$ cat config.mk
export PLATFORM = ihp-sg13g2
export DESIGN_NAME = spawn_scheduler
export DESIGN_NICKNAME = d
export VERILOG_FILES = /design/src/rtl/spawn_scheduler.sv
export SDC_FILE = /design/constraint.sdc
export NUM_CORES = 1
export LEC_CHECK = 0
export BUFFER_PORTS_ARGS = -buffer_cell sg13g2_buf_2
export CORE_ASPECT_RATIO = 1.1
export CORE_MARGIN = 17
export CORE_UTILIZATION = 45
export CTS_CLUSTER_DIAMETER = 120
export DETAILED_ROUTE_END_ITERATION = 10
export PLACE_DENSITY = 0.7
export SLEW_MARGIN = 20
export SYNTH_ARGS = -nofsm -noshare
export SYNTH_HDL_FRONTEND = slang
export SYNTH_SLANG_ARGS = --single-unit
$ cat constraint.sdc
create_clock -name clk -period 1.3 [get_ports clk]
set_input_delay 0.13 -clock clk [delete_from_list [all_inputs] [get_ports clk]]
set_output_delay 0.13 -clock clk [all_outputs]
set_load 0.05 [all_outputs]
$ cat src/rtl/spawn_scheduler.sv
// -----------------------------------------------------------------------------
// spawn_scheduler
//
// Frame-driven controller for the falling-object slots. It keeps a y position
// per slot, advances every slot once per accepted frame tick, then walks the
// slots in ascending order and respawns any slot that has reached the bottom.
// Each respawn is a single-cycle one-hot load_x strobe with a bounded random
// column index on rand_int, one slot per cycle.
//
// Optional build macro: SPAWN_COUNT_EN
//   defined   : spawn_count is a 16-bit wrapping count of LOAD cycles.
//   undefined : no counter register exists; spawn_count reads 16'd0.
//
// Ports:
//   clk          in   system clock, rising edge
//   reset        in   synchronous active-high reset
//   enable       in   game running; frame ticks ignored while low
//   frame_tick   in   one-cycle pulse per frame
//   load_x       out  one-hot respawn strobe (NUM_OBJ bits), zero when idle
//   rand_int     out  column index 0..14, valid while load_x != 0
//   y_all        out  packed y positions, slot i at [8i+7:8i]
//   busy         out  high whenever the sequencer is not idle
//   overrun      out  sticky: a frame tick arrived while busy
//   spawn_count  out  respawn counter (see macro above)
// -----------------------------------------------------------------------------
module spawn_scheduler #(
  parameter int         NUM_OBJ   = 10,
  parameter int         Y_MAX     = 120,
  parameter int         Y_STEP    = 1,
  parameter int         Y_GAP     = 12,
  parameter logic [7:0] LFSR_SEED = 8'hA5
) (
  input  logic                 clk,
  input  logic                 reset,
  input  logic                 enable,
  input  logic                 frame_tick,
  output logic [NUM_OBJ-1:0]   load_x,
  output logic [3:0]           rand_int,
  output logic [8*NUM_OBJ-1:0] y_all,
  output logic                 busy,
  output logic                 overrun,
  output logic [15:0]          spawn_count
);

  localparam int               IDX_W    = (NUM_OBJ > 1) ? $clog2(NUM_OBJ) : 1;
  localparam logic [IDX_W-1:0] IDX_LAST = IDX_W'(NUM_OBJ - 1);
  localparam logic [7:0]       Y_MAX_B  = 8'(Y_MAX);
  localparam logic [8:0]       Y_STEP_W = 9'(Y_STEP);
  localparam logic [NUM_OBJ-1:0] ONE_HOT0 = {{(NUM_OBJ-1){1'b0}}, 1'b1};

  localparam logic [1:0] ST_IDLE   = 2'd0;
  localparam logic [1:0] ST_UPDATE = 2'd1;
  localparam logic [1:0] ST_SCAN   = 2'd2;
  localparam logic [1:0] ST_LOAD   = 2'd3;

  logic [1:0]         state_q, state_d;
  logic [IDX_W-1:0]   idx_q, idx_d;
  logic [7:0]         y_q [NUM_OBJ];
  logic [7:0]         y_d [NUM_OBJ];
  logic [7:0]         lfsr_q, lfsr_d;
  logic [3:0]         rand_q, rand_d;
  logic [NUM_OBJ-1:0] load_x_q, load_x_d;
  logic               overrun_q, overrun_d;
  logic               cnt_inc;

  // Per-slot datapath: saturating advance, bottom detect, output packing.
  // The sum is taken at 9 bits so a large step cannot wrap before the clamp.
  logic [8:0]         y_sum [NUM_OBJ];
  logic [7:0]         y_sat [NUM_OBJ];
  logic [NUM_OBJ-1:0] expired;

  genvar gi;
  generate
    for (gi = 0; gi < NUM_OBJ; gi++) begin : g_slot
      assign y_sum[gi]          = {1'b0, y_q[gi]} + Y_STEP_W;
      assign y_sat[gi]          = (y_sum[gi] >= {1'b0, Y_MAX_B}) ? Y_MAX_B : y_sum[gi][7:0];
      assign expired[gi]        = (y_q[gi] >= Y_MAX_B);
      assign y_all[8*gi +: 8]   = y_q[gi];
    end
  endgenerate

  always_comb begin
    state_d   = state_q;
    idx_d     = idx_q;
    y_d       = y_q;
    rand_d    = rand_q;
    load_x_d  = '0;
    overrun_d = overrun_q;
    cnt_inc   = 1'b0;

    // Fibonacci LFSR, x^8+x^6+x^5+x^4+1, free-running every cycle.
    lfsr_d = {lfsr_q[6:0], lfsr_q[7] ^ lfsr_q[5] ^ lfsr_q[4] ^ lfsr_q[3]};

    // Ticks that land while a sequence is in flight are dropped, but remembered.
    if (frame_tick && (state_q != ST_IDLE)) begin
      overrun_d = 1'b1;
    end

    case (state_q)
      ST_IDLE: begin
        if (frame_tick && enable) begin
          state_d = ST_UPDATE;
        end
      end
      ST_UPDATE: begin
        for (int i = 0; i < NUM_OBJ; i++) begin
          y_d[i] = y_sat[i];
        end
        idx_d   = '0;
        state_d = ST_SCAN;
      end
      ST_SCAN: begin
        if (expired[idx_q]) begin
          // Column 15 is folded onto 0 so the index stays within 0..14.
          rand_d   = (lfsr_q[3:0] == 4'hF) ? 4'h0 : lfsr_q[3:0];
          load_x_d = ONE_HOT0 << idx_q;
          state_d  = ST_LOAD;
        end else if (idx_q == IDX_LAST) begin
          state_d = ST_IDLE;
        end else begin
          idx_d = idx_q + 1'b1;
        end
      end
      ST_LOAD: begin
        y_d[idx_q] = 8'd0;
        cnt_inc    = 1'b1;
        if (idx_q == IDX_LAST) begin
          state_d = ST_IDLE;
        end else begin
          idx_d   = idx_q + 1'b1;
          state_d = ST_SCAN;
        end
      end
      default: begin
        state_d = ST_IDLE;
      end
    endcase
  end

  always_ff @(posedge clk) begin
    if (reset) begin
      state_q   <= ST_IDLE;
      idx_q     <= '0;
      lfsr_q    <= LFSR_SEED;
      rand_q    <= 4'd0;
      load_x_q  <= '0;
      overrun_q <= 1'b0;
      for (int i = 0; i < NUM_OBJ; i++) begin
        y_q[i] <= 8'(i * Y_GAP);
      end
    end else begin
      state_q   <= state_d;
      idx_q     <= idx_d;
      lfsr_q    <= lfsr_d;
      rand_q    <= rand_d;
      load_x_q  <= load_x_d;
      overrun_q <= overrun_d;
      y_q       <= y_d;
    end
  end

`ifdef SPAWN_COUNT_EN
  logic [15:0] cnt_q, cnt_d;

  always_comb begin
    cnt_d = cnt_q + {15'd0, cnt_inc};
  end

  always_ff @(posedge clk) begin
    if (reset) begin
      cnt_q <= 16'd0;
    end else begin
      cnt_q <= cnt_d;
    end
  end

  assign spawn_count = cnt_q;
`else
  logic unused_cnt_inc;
  assign unused_cnt_inc = cnt_inc;
  assign spawn_count    = 16'd0;
`endif

  assign load_x   = load_x_q;
  assign rand_int = rand_q;
  assign busy     = (state_q != ST_IDLE);
  assign overrun  = overrun_q;

endmodule

==> results_dict.tcl <==
set metrics [dict create \
    status "finished with violations" \
    violations "fanout limit, setup timing" \
    maxSlewHeadroom 0.8876 \
    critical_path_class "reg -> reg" \
    dieWidth_um 185.1 \
    postSynthAreaPerCell_sq_um 15.35 \
    worst-endpoint-arrival_ns 1.51 \
    cp_max_fo 6 \
    syn_to_final_growth_pct 30.25 \
    clk_pin_slew_worst_paths_ns 0.03 \
    clock_skew_ns 0.01745 \
    end_kind "register" \
    min_path_cells 3 \
    cp.buffers_inverters 2 \
    worst_path_most_repeated_cell "nor4_2" \
    setup_slack_ns -0.04835 \
    drt_iter0_markers 409 \
    leakagePower_nw 683.9 \
    synthDistinctLibCells 39 \
    yosys_most_used_dff "dfrbpq_1" \
    rows 43 \
    track_usage 0.09279 \
    cts_made_buffers 17 \
    netlist_instances 736 \
    port-buffer-count 99 \
    ys.warnings.count 1 \
    worst_pin_slew_ns 0.2818 \
    vias 6097 \
    wirelength_um 25570 \
    fin_crit_sh 1.037 \
    die_h_um 200.2 \
    drv_fanout 1 \
    grt_pass1_vias 6056 \
    post-place-ws_ns -0.04498 \
    crit_family "simple AND/OR/NAND/NOR gates" \
    cts_tree "done" \
    coreArea_sq_um 24500 \
    start_util 0.4610 \
    p_switching_mw 1.368 \
    drv_cap 0 \
    routed_via_density 5.688 \
    fin_cells 1072 \
    die_area_sq_um 37040 \
    syn_area_sq_um 11290 \
    r2r_end "load_x[3]" \
    powerDensity_nw_per_um2 541.4 \
    cts.path.max_buffers 2 \
    clk_latency_ns 0.31 \
    slew_viol_final 0 \
    timing.final.crit_period_ns 1.348 \
    comb_power_share 0.057 \
    final-hold-violation-count 0 \
    n_antenna_cell 0 \
    drive_gt1_frac 0.2015 \
    place_congestion 0.5332 \
    pwr-share-seq 0.572 \
    min-delay-start "frame_tick" \
    rsz0062_at_grt "true" \
    antenna_found_initial 0 \
    holdCritPathClass "in -> reg" \
    h-tree-depth 4 \
    worstSetupStartpointType "register" \
    path_cells "and4_2, nor4_2, or4_1, nor3_2, o21ai_1, buf_4, buf_1, nor4_2" \
    min_to "overrun" \
    crit_slowest_cell "or4_1" \
    fmax_ghz 0.7416 \
    wl_per_cell_um 23.85 \
    overflow 0 \
    n_tap_cell 0 \
    ant_nets 0 \
    reg2regPathDepth 8 \
    internal-power_mw 6.595 \
    ys_ff_latch 109 \
    ir_drop_uv 11930 \
    hold_buffers 0 \
    drc_errors 0 \
    critPathMaxStageDelay_ns 0.25 \
    setup_viol 16 \
    r2r_slack_ns -0.05 \
    switching_share 0.1718 \
    grt_pass1_wl_um 39690 \
    dp.cells 1030 \
    required_ns 1.46 \
    synth_seq_area_share 0.4728 \
    num-nets-final 1063 \
    grt_max_degree 17 \
    clockPowerShare 0.371 \
    clockRootBuffer "buf_8" \
    cts.sinks 109 \
    regToRegStartpoint "y_all[38]" \
    num_io_pins 116 \
    setup-tns-final_ns -0.4442 \
    place_hpwl_um 19930 \
    drt_first_pass_iters 5 \
]
state kept, by name (all words and copies together), names as in the netlist:
signal and cells:
overrun 1, state_q 2, rand_int 4, load_x 10, idx_q 4, y_all 80
lfsr_q 8
what timing repair did:
action / CTS / global route
cloned: 0 / 0
endpoints found under the hold margin: 0 / 0
resized for setup: 9 / 28
pin swaps: 6 / 20
endpoints found under the setup margin: 11 / 51
setup buffers: 3 / 8
kinds of logic (layout without fill, tap and decap cells):
group,Yosys count,after routing,share of synthesized area
AND/OR/NAND/NOR,304,304,0.2585
AO/OA/AOI/OAI,203,203,0.1750
flip-flops,109,109,0.4728
buffers and inverters,106,319,0.07374
multiplexers,8,8,0.01350
XOR/XNOR,4,4,0.005141
other,2,125,0.001285
worst max-delay path by stage:
stage	startpoint	endpoint	slack (ns)	depth (start not counted)
after floorplan	y_all[61]	load_x[5]	-0.05	8
after global placement	idx_q[1]	rand_int[0]	-0.02	7
after detailed placement	idx_q[1]	rand_int[0]	-0.04	7
after CTS	idx_q[1]	rand_int[0]	-0.01	7
after global routing	y_all[54]	load_x[3]	-0.14	8
final	y_all[38]	load_x[3]	-0.05	8
worst register-to-register path: stages, from the launching register on:
cell,delay [ns]
dfrbpq_2,0.18
and4_2,0.21
nor4_2,0.05
or4_1,0.25
nor3_2,0.14
o21ai_1,0.11
buf_4,0.11
buf_1,0.08
nor4_2,0.08
Yosys cell counts, types with 6 or more instances:
cell type | n | area (sq um)
a21o_1 | 8 | 101.6
buf_1 | 51 | 370.1
or2_1 | 10 | 90.72
nor2b_1 | 22 | 199.6
nand4_1 | 13 | 141.5
nor2_1 | 51 | 370.1
inv_1 | 38 | 206.8
nand3_1 | 33 | 299.4
nand2_1 | 43 | 312.1
a22oi_1 | 23 | 249.5
o21ai_1 | 84 | 762.0
nor4_1 | 7 | 76.20
nor3_1 | 23 | 208.7
and3_1 | 35 | 444.5
and2_1 | 23 | 208.7
a21oi_1 | 76 | 689.5
buf_4 | 7 | 101.6
nand2b_1 | 16 | 145.2
buf_2 | 6 | 54.43
dfrbpq_1 | 109 | 5340
a221oi_1 | 11 | 159.7
nor3_2 | 8 | 130.6
placed cells by master, fill, tap and decap left out, drive strengths merged:
| cell | n |
|---|---|
| and4 | 4 |
| a22oi | 23 |
| o21ai | 84 |
| nor4 | 10 |
| xnor2 | 2 |
| dfrbpq | 109 |
| nor3 | 31 |
| or4 | 4 |
| nand3 | 33 |
| nand3b | 4 |
| nor2b | 22 |
| and2 | 23 |
| a21oi | 77 |
| or3 | 3 |
| tielo | 16 |
| nand2b | 16 |
| mux2 | 8 |
| tiehi | 109 |
| nor2 | 51 |
| a221oi | 11 |
| a21o | 8 |
| and3 | 35 |
| xor2 | 2 |
| inv | 42 |
| nand2 | 44 |
| nand4 | 13 |
| or2 | 11 |
| buf | 277 |
final cells by class:
| type | count | area (sq um) |
|---|---|---|
| multi-input cells | 519 | 5229 |
| clock buffers | 29 | 836.4 |
| flip-flops and latches | 109 | 5392 |
| tie cells | 125 | 907.2 |
| repair buffers | 248 | 2114 |
| clock inverters | 3 | 16.33 |
| fillers | 1389 | 9787 |
| inverters | 39 | 215.9 |
metal layers:
layer | track usage | vias to the layer above | wire, um
Metal4 | 0 | 0 | 738
Metal5 | 0 | - | 0
Metal1 | - | 3201 | -
Metal3 | 0.1496 | 134 | 11500
Metal2 | 0.2299 | 2762 | 13330
per-stage QoR:
stage          area, sq um  utilization  hold WS [ns]  power, mW
5_1_grt              14710       0.6005       0.03350      8.182
4_1_cts              14540       0.5934       0.01188      7.988
2_1_floorplan        12230            -        0.2441      4.906
3_5_place_dp         13610       0.5555        0.2759      5.025
6_report             14710       0.6005       0.03180      7.964
3_3_place_gp         13610       0.5555        0.2688      5.023
power by group through the flow:
stage / Combinational (mW) / Sequential, mW / Clock [mW]
6_report: 0.457 / 4.55 / 2.95
2_1_floorplan: 0.261 / 4.64 / 0
5_1_grt: 0.501 / 4.55 / 3.13
3_5_place_dp: 0.434 / 4.59 / 0
3_3_place_gp: 0.433 / 4.59 / 0
4_1_cts: 0.438 / 4.55 / 3.00
Note: power is estimated with default switching activity, not from simulation.
